===== src/rtl/comparar_parejas_if.sv =====
// comparar_parejas_if: pair-compare bus; master drives start/clear_score/arr_in, slave returns arr_out/done/match/error/pairs_found/all_found
interface comparar_parejas_if #(
  parameter int N_CARDS = 16
);
  logic                    start;
  logic                    clear_score;
  logic [N_CARDS-1:0][4:0] arr_in;
  logic [N_CARDS-1:0][4:0] arr_out;
  logic                    done;
  logic                    match;
  logic                    error;
  logic [3:0]              pairs_found;
  logic                    all_found;
  modport master (
    output start, clear_score, arr_in,
    input  arr_out, done, match, error, pairs_found, all_found
  );
  modport slave (
    input  start, clear_score, arr_in,
    output arr_out, done, match, error, pairs_found, all_found
  );
endinterface


===== src/rtl/comparar_parejas.sv =====
// comparar_parejas: scans the card array (bus.arr_in) for the two face-up cards, compares their symbols, marks matched/hidden into bus.arr_out with a done/match/error pulse and pair score; clk, async active-low rst; MISMATCH_HOLD_EN adds a HOLD_CYCLES face-up hold on mismatch
module comparar_parejas #(
  parameter int N_CARDS     = 16,
  parameter int HOLD_CYCLES = 4
) (
  input logic              clk,
  input logic              rst,
  comparar_parejas_if.slave bus
);
  localparam int IW = $clog2(N_CARDS);
`ifdef MISMATCH_HOLD_EN
  localparam int HW = $clog2(HOLD_CYCLES + 1);
  typedef enum logic [2:0] {IDLE, SCAN, COMPARE, HOLD, WRITE} state_t;
  logic [HW-1:0] hold_q, hold_d;
`else
  typedef enum logic [2:0] {IDLE, SCAN, COMPARE, WRITE} state_t;
`endif
  state_t                  state_q, state_d;
  logic [N_CARDS-1:0][4:0] arr_q, arr_d;
  logic [IW-1:0]           idx_q, idx_d, idx_a_q, idx_a_d, idx_b_q, idx_b_d;
  logic [1:0]              cnt_q, cnt_d;
  logic                    res_match_q, res_match_d, res_err_q, res_err_d;
  logic                    done_q, done_d, match_q, match_d, error_q, error_d;
  logic [3:0]              pairs_q, pairs_d;
  logic                    same_sym;
  assign same_sym = arr_q[idx_a_q][4:2] == arr_q[idx_b_q][4:2];
  always_comb begin
    state_d     = state_q;
    arr_d       = arr_q;
    idx_d       = idx_q;
    idx_a_d     = idx_a_q;
    idx_b_d     = idx_b_q;
    cnt_d       = cnt_q;
    res_match_d = res_match_q;
    res_err_d   = res_err_q;
    pairs_d     = pairs_q;
    done_d      = 1'b0;
    match_d     = 1'b0;
    error_d     = 1'b0;
`ifdef MISMATCH_HOLD_EN
    hold_d      = hold_q;
`endif
    case (state_q)
      IDLE: begin
        if (bus.clear_score) pairs_d = '0;
        if (bus.start) begin
          arr_d   = bus.arr_in;
          idx_d   = '0;
          cnt_d   = '0;
          state_d = SCAN;
        end
      end
      SCAN: begin
        if (arr_q[idx_q][1:0] == 2'b01) begin
          idx_a_d = (cnt_q == 2'd0) ? idx_q : idx_a_q;
          idx_b_d = (cnt_q == 2'd1) ? idx_q : idx_b_q;
          cnt_d   = (cnt_q == 2'd3) ? cnt_q : cnt_q + 2'd1;
        end
        idx_d   = IW'(idx_q + 1'b1);
        state_d = (idx_q == IW'(N_CARDS - 1)) ? COMPARE : SCAN;
      end
      COMPARE: begin
        res_err_d   = cnt_q != 2'd2;
        res_match_d = cnt_q == 2'd2 && same_sym;
`ifdef MISMATCH_HOLD_EN
        hold_d      = '0;
        state_d     = (cnt_q == 2'd2 && !same_sym) ? HOLD : WRITE;
      end
      HOLD: begin
        hold_d  = HW'(hold_q + 1'b1);
        state_d = (hold_q == HW'(HOLD_CYCLES - 1)) ? WRITE : HOLD;
`else
        state_d     = WRITE;
`endif
      end
      WRITE: begin
        done_d  = 1'b1;
        match_d = res_match_q;
        error_d = res_err_q;
        if (!res_err_q) begin
          arr_d[idx_a_q][1:0] = res_match_q ? 2'b10 : 2'b00;
          arr_d[idx_b_q][1:0] = res_match_q ? 2'b10 : 2'b00;
        end
        if (res_match_q && pairs_q != 4'(N_CARDS / 2)) pairs_d = pairs_q + 4'd1;
        state_d = IDLE;
      end
      default: state_d = IDLE;
    endcase
  end
  always_ff @(posedge clk or negedge rst) begin
    if (!rst) begin
      state_q     <= IDLE;
      arr_q       <= '0;
      idx_q       <= '0;
      idx_a_q     <= '0;
      idx_b_q     <= '0;
      cnt_q       <= '0;
      res_match_q <= 1'b0;
      res_err_q   <= 1'b0;
      done_q      <= 1'b0;
      match_q     <= 1'b0;
      error_q     <= 1'b0;
      pairs_q     <= '0;
`ifdef MISMATCH_HOLD_EN
      hold_q      <= '0;
`endif
    end else begin
      state_q     <= state_d;
      arr_q       <= arr_d;
      idx_q       <= idx_d;
      idx_a_q     <= idx_a_d;
      idx_b_q     <= idx_b_d;
      cnt_q       <= cnt_d;
      res_match_q <= res_match_d;
      res_err_q   <= res_err_d;
      done_q      <= done_d;
      match_q     <= match_d;
      error_q     <= error_d;
      pairs_q     <= pairs_d;
`ifdef MISMATCH_HOLD_EN
      hold_q      <= hold_d;
`endif
    end
  end
  assign bus.arr_out     = arr_q;
  assign bus.done        = done_q;
  assign bus.match       = match_q;
  assign bus.error       = error_q;
  assign bus.pairs_found = pairs_q;
  assign bus.all_found   = pairs_q == 4'(N_CARDS / 2);
endmodule


===== src/flat_wrapper.sv =====
// flat-port wrapper written by rule: the top's interface ports become plain ports
module comparar_parejas_flat 
#(
  parameter int N_CARDS     = 16,
  parameter int HOLD_CYCLES = 4
)
  (clk, rst, bus_start, bus_clear_score, bus_arr_in, bus_arr_out, bus_done, bus_match, bus_error, bus_pairs_found, bus_all_found);
  comparar_parejas_if #(.N_CARDS(N_CARDS)) bus_i ();
  input logic clk;
  input logic rst;
  input wire logic [$bits(bus_i.start)-1:0] bus_start;
  input wire logic [$bits(bus_i.clear_score)-1:0] bus_clear_score;
  input wire logic [$bits(bus_i.arr_in)-1:0] bus_arr_in;
  output wire logic [$bits(bus_i.arr_out)-1:0] bus_arr_out;
  output wire logic [$bits(bus_i.done)-1:0] bus_done;
  output wire logic [$bits(bus_i.match)-1:0] bus_match;
  output wire logic [$bits(bus_i.error)-1:0] bus_error;
  output wire logic [$bits(bus_i.pairs_found)-1:0] bus_pairs_found;
  output wire logic [$bits(bus_i.all_found)-1:0] bus_all_found;
  assign bus_i.start = bus_start;
  assign bus_i.clear_score = bus_clear_score;
  assign bus_i.arr_in = bus_arr_in;
  assign bus_arr_out = bus_i.arr_out;
  assign bus_done = bus_i.done;
  assign bus_match = bus_i.match;
  assign bus_error = bus_i.error;
  assign bus_pairs_found = bus_i.pairs_found;
  assign bus_all_found = bus_i.all_found;
  comparar_parejas #(.N_CARDS(N_CARDS), .HOLD_CYCLES(HOLD_CYCLES)) u_core (.clk(clk), .rst(rst), .bus(bus_i));
endmodule

===== config.mk =====
export PLATFORM = ihp-sg13g2
export DESIGN_NAME = comparar_parejas_flat
export DESIGN_NICKNAME = d
export VERILOG_FILES = /design/src/rtl/comparar_parejas_if.sv /design/src/rtl/comparar_parejas.sv /design/src/flat_wrapper.sv
export SDC_FILE = /design/constraint.sdc
export NUM_CORES = 1
export LEC_CHECK = 0
export ABC_AREA = 1
export ABC_CLOCK_PERIOD_IN_PS = 1750
export BUFFER_PORTS_ARGS = -buffer_cell sg13g2_buf_2
export CAP_MARGIN = 15
export CELL_PAD_IN_SITES_DETAIL_PLACEMENT = 1
export CELL_PAD_IN_SITES_GLOBAL_PLACEMENT = 2
export CORE_MARGIN = 20
export CORE_UTILIZATION = 34
export CTS_CLUSTER_DIAMETER = 120
export DETAILED_ROUTE_END_ITERATION = 10
export PLACE_DENSITY_LB_ADDON = 0.1
export SYNTH_ARGS = -nofsm -noshare
export SYNTH_HDL_FRONTEND = slang
export SYNTH_SLANG_ARGS = --single-unit

===== constraint.sdc =====
create_clock -name clk -period 1.75 [get_ports clk]
set_clock_uncertainty 0.1 [all_clocks]
set_input_delay 0.0875 -clock clk [delete_from_list [all_inputs] [get_ports clk]]
set_output_delay 0.0875 -clock clk [all_outputs]
set_load 0.01 [all_outputs]

==> impl_metrics.yaml, run 1 <==
worst_setup_path:
  crit_type: "register to register"
  critPathMaxFanout: 7
  critPathCaptureType: "register"
  crit_required_ns: 1.83
  cp_num_buf_inv: 2
  start_kind: "register"
  cp_top_family: "simple AND/OR/NAND/NOR gates"
  crit_arrival_ns: 1.70
  crit_chain: "nand2_2 > inv_2 > buf_1 > a22oi_1 > a21oi_1 > nor2_1 > nand2_1 > xnor2_1 > nor2_1 > nand2_1 > nand2_1"
  critPathSlowestCell: "dfrbpq_1"
  max_stage_delay_ns: 0.26
  crit_top_cell: "nand2_1"
placed_design:
  pre_cts_ws_ns: 0.1494
  portBuffers: 171
  gp_congestion: 0.5821
  dp_hpwl_um: 24790
drt:
  firstDrtPassIters: 4
  drt-total-wl_um: 31160
  dr.first_iter.drc_count: 310
  drc: 0
  wl_per_cell_um: 32.52
  avgViaCountPerCell: 5.959
  wl_metal3_um: 14250
  final_antenna_net_count: 0
  wl_metal4_um: 626
  wl_metal2_um: 16280
  via_count: 5709
timing:
  final-hold-violation-count: 0
  fin_crit_ns: 1.621
  fmax_mhz: 616.9
  setup_violations: 0
  whs_ns: 0.04269
  layout_setup_ws_ns: 0.1289
  rsz0062_at_grt: "no"
  tns_ns: 0
  drv_fanout: 1
  drv_slew: 0
  fin_crit_sh_pct: 92.64
  worstMarginPinSlew_ns: 0.2887
  relSlewSlack_pct: 88.49
die:
  n_tap_cell: 0
  ios: 172
  rows: 45
  die_w_um: 214.7
  die-area_um2: 46070
  design.core.area_um2: 29640
  initial_core_util_pct: 34.99
  die_h_um: 214.7
finish:
  final_common_cell: "buf_2"
  drive_above_1_share_pct: 22.96
  fin_util_pct: 47.18
  fillers: 2036
  syn2layout_area_growth_pct: 34.83
  diodes: 0
  final_cell_mix: "180 x buf_2, 127 x nand2_1, 105 x dfrbpq_1"
  final_nets: 1037
power:
  total_power_mw: 11.62
  ir_drop_v: 0.02210
  swShare_pct: 32.63
  powerDensity_nw_per_um2: 830.8
  clockPowerShare_pct: 18.1
  p_int_mw: 7.826
  power_frac_seq_pct: 47.2
  power_switching_mw: 3.790
  combPwrFrac_pct: 34.7
  p_leak_nw: 999.5
logic_synthesis:
  syn_inst: 652
  syn_area_per_cell_um2: 15.91
  synth_seq_area_share_pct: 49.61
  ys_ff_latch: 105
  synth.distinct_cells: 29
  yosys_warnings: 1
  syn-cell-area_um2: 10370
  synth_nets: 736
cts:
  cts_tree: "done"
  h-tree-depth: 4
  post_cts_resized: 0
  clock-root-buffer: "buf_8"
  cts_hold_buf: 82
  cts_buffers: 17
  cts.sinks: 105
  clk-insertion-delay-late_ns: 0.31
  cts_setup_buffers: 0
  clk_pin_slew_ns: 0.03
  clock_path_buffers: 2
grt:
  grt_overflow: 0
  grt_pass1_wl_um: 46180
  antenna_found_initial: 0
  first_global_vias: 6170
  grt_max_degree: 17
  track_usage_pct: 8.985
outcome:
  violations: "max-fanout violations"
  status: "finished with violations"
flow_run:
  cap_violations: 0
hold_path:
  hp-class: "primary input to register"
[power groups by stage]
stage          clock network, mW  registers [mW]  logic, mW
2_1_floorplan                  0            5.39       2.47
3_5_place_dp                   0            5.53       3.95
5_1_grt                     2.25            5.63       4.50
4_1_cts                     2.15            5.51       4.08
6_report                    2.11            5.48       4.03
3_3_place_gp                   0            5.53       3.87
[worst paths after layout]
check	to	slack, ns	depth (start not counted)	start
max in group asynchronous	u_core.bus.arr_out[66]$_DFFE_PN0P_	0.67	4	rst
worst max register to register	u_core.res_match_q$_DFFE_PN0P_	0.13	11	u_core.idx_a_q[0]$_DFFE_PN0P_
worst min register to register	u_core.bus.arr_out[35]$_DFFE_PN0P_	0.21	2	u_core.bus.arr_out[35]$_DFFE_PN0P_
worst max-delay path	u_core.res_match_q$_DFFE_PN0P_	0.13	11	u_core.idx_a_q[0]$_DFFE_PN0P_
worst min-delay path	u_core.bus.pairs_found[3]$_DFFE_PN0P_	0.04	4	bus_clear_score
min in group asynchronous	u_core.bus.pairs_found[1]$_DFFE_PN0P_	0.30	2	rst
[logic make-up after synthesis]
family | share of synthesized area, %
DFF | 49.61
AOI/OAI and AO/OA | 15.59
xor gates and xnor gates | 0.2800
buffers and inverters | 9.362
and+or+nand+nor | 18.34
muxes | 6.825
[cell usage after synthesis, drive strengths merged]
master / n / share of area, %
inv: 75 / 4.4
dfrbpq: 105 / 50
or2: 1 / 0.087
buf: 31 / 5.0
a22oi: 66 / 6.9
nor2: 55 / 4.2
nand3b: 7 / 0.86
nand3: 29 / 2.5
nand2b: 1 / 0.14
nand2: 129 / 9.1
o21ai: 58 / 5.1
mux2: 39 / 6.8
a21oi: 39 / 3.5
xnor2: 2 / 0.28
nand4: 11 / 1.2
and2: 1 / 0.10
a221oi: 1 / 0.14
nor4: 1 / 0.10
nor3: 1 / 0.087
[cell type report]
cell class,count,area (um2),area share (%)
clock buffer,17,749.3,5.359
clock inverter,7,38.10,0.2725
inverter,75,453.6,3.244
multi-input combinational,441,4257,30.44
sequential,105,5144,36.78
timing repair buffer,313,3342,23.90
[registers in the layout (all words and copies together), names as in the netlist]
register	count
u_core.bus.arr_out	80
u_core.bus.pairs_found	4
u_core.idx_a_q	4
u_core.idx_b_q	4
u_core.idx_q	4
u_core.cnt_q	2
u_core.state_q	2
u_core.bus.done	1
u_core.bus.error	1
u_core.bus.match	1
u_core.res_err_q	1
u_core.res_match_q	1
[tightest hold or removal path: cells and delay by family]
family / cells / cell delay (ns)
simple gates: 1 / 0.12
compound gates: 2 / 0.11
buf+inv: 1 / 0.07
[through the flow]
step / cells / cell area, um2
global route: 958 / 13980
floorplan: 652 / 10370
CTS: 958 / 13980
finish: 958 / 13980
detailed placement: 852 / 11860
global placement: 852 / 11860
[metal layers]
layer	share of wire, %	track usage [%]	up-vias
Metal1	-	-	2913
Metal2	52	22.37	2699
Metal3	46	14.38	95
Metal4	2.0	0.04848	2
Metal5	0.0032	0	-
(Power assumes the default switching activity.)
==> run 2, diff against run 1 <==
--- a/config.mk
+++ b/config.mk
@@ -11,11 +11,12 @@
 export CAP_MARGIN = 15
 export CELL_PAD_IN_SITES_DETAIL_PLACEMENT = 1
 export CELL_PAD_IN_SITES_GLOBAL_PLACEMENT = 2
-export CORE_MARGIN = 20
+export CORE_ASPECT_RATIO = 1.5
 export CORE_UTILIZATION = 34
 export CTS_CLUSTER_DIAMETER = 120
 export DETAILED_ROUTE_END_ITERATION = 10
 export PLACE_DENSITY_LB_ADDON = 0.1
+export SETUP_SLACK_MARGIN = 0.2
 export SYNTH_ARGS = -nofsm -noshare
 export SYNTH_HDL_FRONTEND = slang
 export SYNTH_SLANG_ARGS = --single-unit
==> run 2 against run 1 <==
- the run still ends with max-fanout violations unresolved
- die area shrank 4.1%
- critical path depth shrank 2
- cell count grew 2.9%
- non-clock buffer count grew 28
- global-route usage grew 0.50 points
- via count grew 3.3%
- sequential share of layout area shrank 0.63 points
- clock power is essentially flat
- power grew 1.7%
- register-to-register slack gained 0.16 ns
- critical endpoint is now u_core.idx_b_q[1]$_DFFE_PN0P_
==> impl_metrics.yaml, run 2 (same netlist as run 1, synthesis figures left out) <==
worst_setup_path:
  crit_type: "register to register"
  startpoint: "u_core.idx_q[0]$_DFFE_PN0P_"
  rrSetupSlack_ns: 0.28
  crit_required_ns: 1.82
  rr_worst_depth: 9
  rr_endpoint: "u_core.idx_b_q[1]$_DFFE_PN0P_"
  start_kind: "register"
  rr_startpoint: "u_core.idx_q[0]$_DFFE_PN0P_"
  crit_path_end: "u_core.idx_b_q[1]$_DFFE_PN0P_"
  critPathMaxFanout: 7
  critPathCaptureType: "register"
  crit_arrival_ns: 1.54
drt:
  final_antenna_net_count: 0
  dr.first_iter.drc_count: 250
  firstDrtPassIters: 4
  via_count: 5895
  drt-total-wl_um: 31080
  avgViaCountPerCell: 5.979
  wl_per_cell_um: 31.53
  drc: 0
power:
  ir_drop_v: 0.01615
  powerDensity_nw_per_um2: 829.4
  p_leak_nw: 1008
cts:
  clock-root-buffer: "buf_8"
  cts.sinks: 105
  cts_tree: "done"
  h-tree-depth: 4
  clk-insertion-delay-late_ns: 0.30
  clock_path_buffers: 2
  cts_buffers: 17
  clk_pin_slew_ns: 0.03
finish:
  final_common_cell: "buf_2"
  drive_above_1_share_pct: 23.23
  syn2layout_area_growth_pct: 37.33
  diodes: 0
  largest_register_ff_count: 80
  seq_area_um2: 5149
  instances_no_fill: 986
  fillers: 2075
  final_cell_mix: "182 x buf_2, 127 x nand2_1, 102 x dfrbpq_1"
  final_nets: 1065
  multi_input_area_um2: 4257
timing:
  setup_violations: 0
  fin_crit_sh_pct: 83.73
  final-hold-violation-count: 0
  drv_slew: 0
  worstMarginPinSlew_ns: 0.3722
  fin_crit_ns: 1.465
  relSlewSlack_pct: 85.16
  fmax_mhz: 682.5
  tns_ns: 0
  rsz0062_at_grt: "yes"
  drv_fanout: 1
placed_design:
  gp_congestion: 0.5588
  portBuffers: 171
  dp_hpwl_um: 24740
  dp_cells: 856
die:
  die-area_um2: 44210
  initial_core_util_pct: 34.48
  rows: 56
  ios: 172
  die_w_um: 177.6
  design.core.area_um2: 30080
  n_tap_cell: 0
  die_h_um: 248.9
grt:
  antenna_found_initial: 0
  grt_overflow: 0
  grt_max_degree: 17
  grt_pass1_wl_um: 46930
  track_usage_pct: 9.484
  first_global_vias: 6287
outcome:
  violations: "max-fanout violations"
  status: "finished with violations"
hold_path:
  hp-class: "register to register"
  min_from: "u_core.bus.arr_out[10]$_DFFE_PN0P_"
flow_run:
  cap_violations: 0
-- run 2: through the flow --
| stage | total power, mW | instance area, um2 | worst slack (ns) | utilization, % | hold slack [ns] |
|---|---|---|---|---|---|
| 3_5_place_dp | 9.473 | 11880 | 0.07618 | 39.51 | 0.1659 |
| 5_1_grt | 12.55 | 14240 | 0.1636 | 47.36 | 0.2237 |
| 6_report | 11.81 | 14240 | 0.2847 | 47.36 | 0.2108 |
| 3_3_place_gp | 9.409 | 11880 | 0.08634 | 39.51 | 0.1608 |
| 4_1_cts | 11.74 | 14030 | 0.1982 | 46.65 | 0.1897 |
| 2_1_floorplan | 7.866 | 10370 | 0.5345 | - | 0.08451 |
-- run 2: worst max-delay path, stage by stage (launching register included) --
cell,delay (ns)
dfrbpq_2,0.26
buf_8,0.12
nand3b_1,0.11
nand3_1,0.07
nand3_1,0.13
nand3_1,0.09
and2_2,0.15
nand3_1,0.17
nand2_1,0.07
nand2_1,0.06
-- run 2: layout make-up --
| cell class | instances | area share [%] |
|---|---|---|
| Sequential cell | 105 | 36.15 |
| Multi-Input combinational cell | 441 | 29.89 |
| Timing Repair Buffer | 341 | 25.25 |
| Clock buffer | 17 | 5.261 |
| Inverter | 75 | 3.185 |
| Clock inverter | 7 | 0.2675 |
-- run 2: worst min-delay path by stage --
stage	to	slack, ns	cells past startpoint
floorplan	u_core.bus.arr_out[0]$_DFFE_PN0P_	0.08	0
CTS	u_core.bus.arr_out[78]$_DFFE_PN0P_	0.19	4
detailed placement	u_core.bus.arr_out[10]$_DFFE_PN0P_	0.17	3
global route	u_core.bus.arr_out[64]$_DFFE_PN0P_	0.22	4
finish	u_core.bus.arr_out[10]$_DFFE_PN0P_	0.21	2
global placement	u_core.bus.arr_out[50]$_DFFE_PN0P_	0.16	3
-- run 2: what timing repair did --
item                                    4_1_cts  5_1_grt
pin swaps                                     0        7
gates resized for setup                       3       11
hold buffers                                 83        0
setup buffers                                 0       23
hold endpoints to repair                     87        0
endpoints found under the setup margin       11       16
-- run 2: per-layer routing --
layer	up-vias	share of wire (%)	wire length (um)	GRT usage, %
Metal4	0	2.6	823	0.1108
Metal3	116	42	12990	13.96
Metal2	2805	56	17270	24.97
Metal5	-	0	0	0
Metal1	2974	-	-	-
-- run 2: where the power goes --
group | internal [mW] | switching [mW] | total [mW]
combinational | 1.84 | 2.34 | 4.17
sequential | 4.74 | 0.786 | 5.53
clock | 1.38 | 0.728 | 2.11
==> run 3, diff against run 2 <==
--- a/config.mk
+++ b/config.mk
@@ -6,7 +6,7 @@
 export NUM_CORES = 1
 export LEC_CHECK = 0
 export ABC_AREA = 1
-export ABC_CLOCK_PERIOD_IN_PS = 1750
+export ABC_CLOCK_PERIOD_IN_PS = 1500
 export BUFFER_PORTS_ARGS = -buffer_cell sg13g2_buf_2
 export CAP_MARGIN = 15
 export CELL_PAD_IN_SITES_DETAIL_PLACEMENT = 1
==> constraint.sdc (replaced) <==
create_clock -name clk -period 1.5 [get_ports clk]
set_clock_uncertainty 0.1 [all_clocks]
set_input_delay 0.075 -clock clk [delete_from_list [all_inputs] [get_ports clk]]
set_output_delay 0.075 -clock clk [all_outputs]
set_load 0.01 [all_outputs]
==> run 3 against run 2 <==
- die area unchanged
- non-clock buffer count increased by 36
- clock-buffer cell count unchanged
- the run still ends with max-fanout violations unresolved
- largest cell class unchanged
- largest power group unchanged
- clock power increased by 17%
- setup slack got worse by 0.18 ns
- sequential power increased by 17%
- cell area increased by 4.0%
- first-iteration DRC count increased by 31%
==> impl_metrics.yaml, run 3 (same netlist as run 1, synthesis figures left out) <==
drt:
  final_antenna_net_count: 0
  avgViaCountPerCell: 5.913
  wl_per_cell_um: 31.25
  drc: 0
  drt-total-wl_um: 31940
  dr.first_iter.drc_count: 327
  firstDrtPassIters: 5
  via_count: 6043
finish:
  diodes: 0
  final_common_cell: "buf_2"
  syn2layout_area_growth_pct: 42.83
  largest_register_ff_count: 80
  final_cell_mix: "188 x buf_2, 114 x nand2_1, 97 x dfrbpq_1"
  final_area_um2: 14810
  drive_above_1_share_pct: 27.69
  final_nets: 1101
die:
  design.core.area_um2: 30080
  ios: 172
  initial_core_util_pct: 34.48
  die_w_um: 177.6
  rows: 56
  n_tap_cell: 0
  die_h_um: 248.9
  die-area_um2: 44210
outcome:
  status: "finished with violations"
  violations: "max-fanout violations"
hold_path:
  hp-class: "primary input to asynchronous set/reset pin"
cts:
  cts_buffers: 17
  cts_tree: "done"
  clk-insertion-delay-late_ns: 0.30
  clock-root-buffer: "buf_8"
  h-tree-depth: 4
  cts.sinks: 105
  clk_pin_slew_ns: 0.03
  clock_path_buffers: 2
timing:
  fin_crit_sh_pct: 93.28
  setup_violations: 0
  rsz0062_at_grt: "yes"
  drv_fanout: 1
  fmax_mhz: 714.7
  tns_ns: 0
  worstMarginPinSlew_ns: 0.2736
  drv_slew: 0
  relSlewSlack_pct: 89.09
  fin_crit_ns: 1.399
  final-hold-violation-count: 0
placed_design:
  post_dp_cell_area_um2: 12070
  portBuffers: 171
  gp_congestion: 0.5568
  dp_hpwl_um: 24940
power:
  powerDensity_nw_per_um2: 970.4
  p_leak_nw: 982.2
  ir_drop_v: 0.008706
grt:
  track_usage_pct: 9.522
  antenna_found_initial: 0
  first_global_vias: 6207
  grt_overflow: 0
  grt_max_degree: 17
  grt_pass1_wl_um: 46690
flow_run:
  cap_violations: 0
worst_setup_path:
  critPathCaptureType: "register"
  crit_type: "register to register"
  crit_required_ns: 1.57
  critPathMaxFanout: 6
  crit_arrival_ns: 1.47
  start_kind: "register"
## run 3: cell types whose count changed in the layout (fill, tap and decap cells not counted), moves of 5 or more
| cell | delta |
|---|---|
| buf_1 | +17 |
| nand2_1 | -13 |
| nand2_2 | +13 |
| buf_8 | +10 |
| inv_1 | -9 |
| buf_2 | +6 |
| inv_2 | +6 |
| dfrbpq_1 | -5 |
| dfrbpq_2 | +5 |
## run 3: worst paths after layout
check / from / endpoint / slack (ns) / cells after the start
worst min register to register: u_core.bus.arr_out[71]$_DFFE_PN0P_ / u_core.bus.arr_out[71]$_DFFE_PN0P_ / 0.21 / 2
min in group clk: u_core.bus.arr_out[71]$_DFFE_PN0P_ / u_core.bus.arr_out[71]$_DFFE_PN0P_ / 0.21 / 2
worst max-delay path: u_core.idx_a_q[0]$_DFFE_PN0P_ / u_core.idx_a_q[0]$_DFFE_PN0P_ / 0.10 / 14
worst max register to register: u_core.idx_a_q[0]$_DFFE_PN0P_ / u_core.idx_a_q[0]$_DFFE_PN0P_ / 0.10 / 14
worst min-delay path: rst / u_core.cnt_q[1]$_DFFE_PN0P_ / 0.05 / 2
max in group asynchronous: rst / u_core.bus.arr_out[51]$_DFFE_PN0P_ / 0.83 / 3
## run 3: timing repair
action,in CTS,in global routing
hold buffers,82,0
resized for setup,32,32
cloned,0,0
endpoints found under the hold margin,87,0
setup endpoints to repair,40,55
setup buffers,15,31
pin swaps,7,32
## run 3: worst max-delay path, stage by stage (launching register included)
cell,delay (ns)
dfrbpq_2,0.23
buf_1,0.10
buf_1,0.07
buf_1,0.06
buf_1,0.07
buf_1,0.06
buf_1,0.06
buf_1,0.07
buf_1,0.07
buf_1,0.07
buf_1,0.07
buf_1,0.07
buf_1,0.07
nand2_1,0.06
nand2_1,0.04
## run 3: per-stage QoR
step / worst slack, ns / hold WS [ns] / util (%) / cells / total power [mW]
floorplan: 0.2845 / 0.07201 / - / 652 / 9.177
global placement: 0.01037 / 0.1495 / 40.15 / 870 / 11.16
detailed placement: 0.003836 / 0.1508 / 40.15 / 870 / 11.26
CTS: 0.1660 / 0.02711 / 48.04 / 991 / 14.20
global route: -0.001744 / 0.03977 / 49.25 / 1022 / 15.23
finish: 0.1008 / 0.04993 / 49.25 / 1022 / 14.37
## run 3: metal layers
metal | GRT usage, % | vias up | routed length, um
Metal2 | 25.53 | 2854 | 17800
Metal4 | 0.2217 | 0 | 1158
Metal5 | 0 | - | 0
Metal3 | 13.56 | 142 | 12990
Metal1 | - | 3047 | -
## run 3: final cells by class
type	instances	area, um2
fillers	2060	15260
flip-flops and latches	105	5158
multi-input cells	441	4335
repair buffers	377	4052
clock buffers	17	749.3
inverters	75	480.8
clock inverters	7	38.10
## run 3: where the power goes
group | internal (mW) | switching, mW
clock network | 1.61 | 0.851
registers | 5.55 | 0.945
logic | 2.51 | 2.91
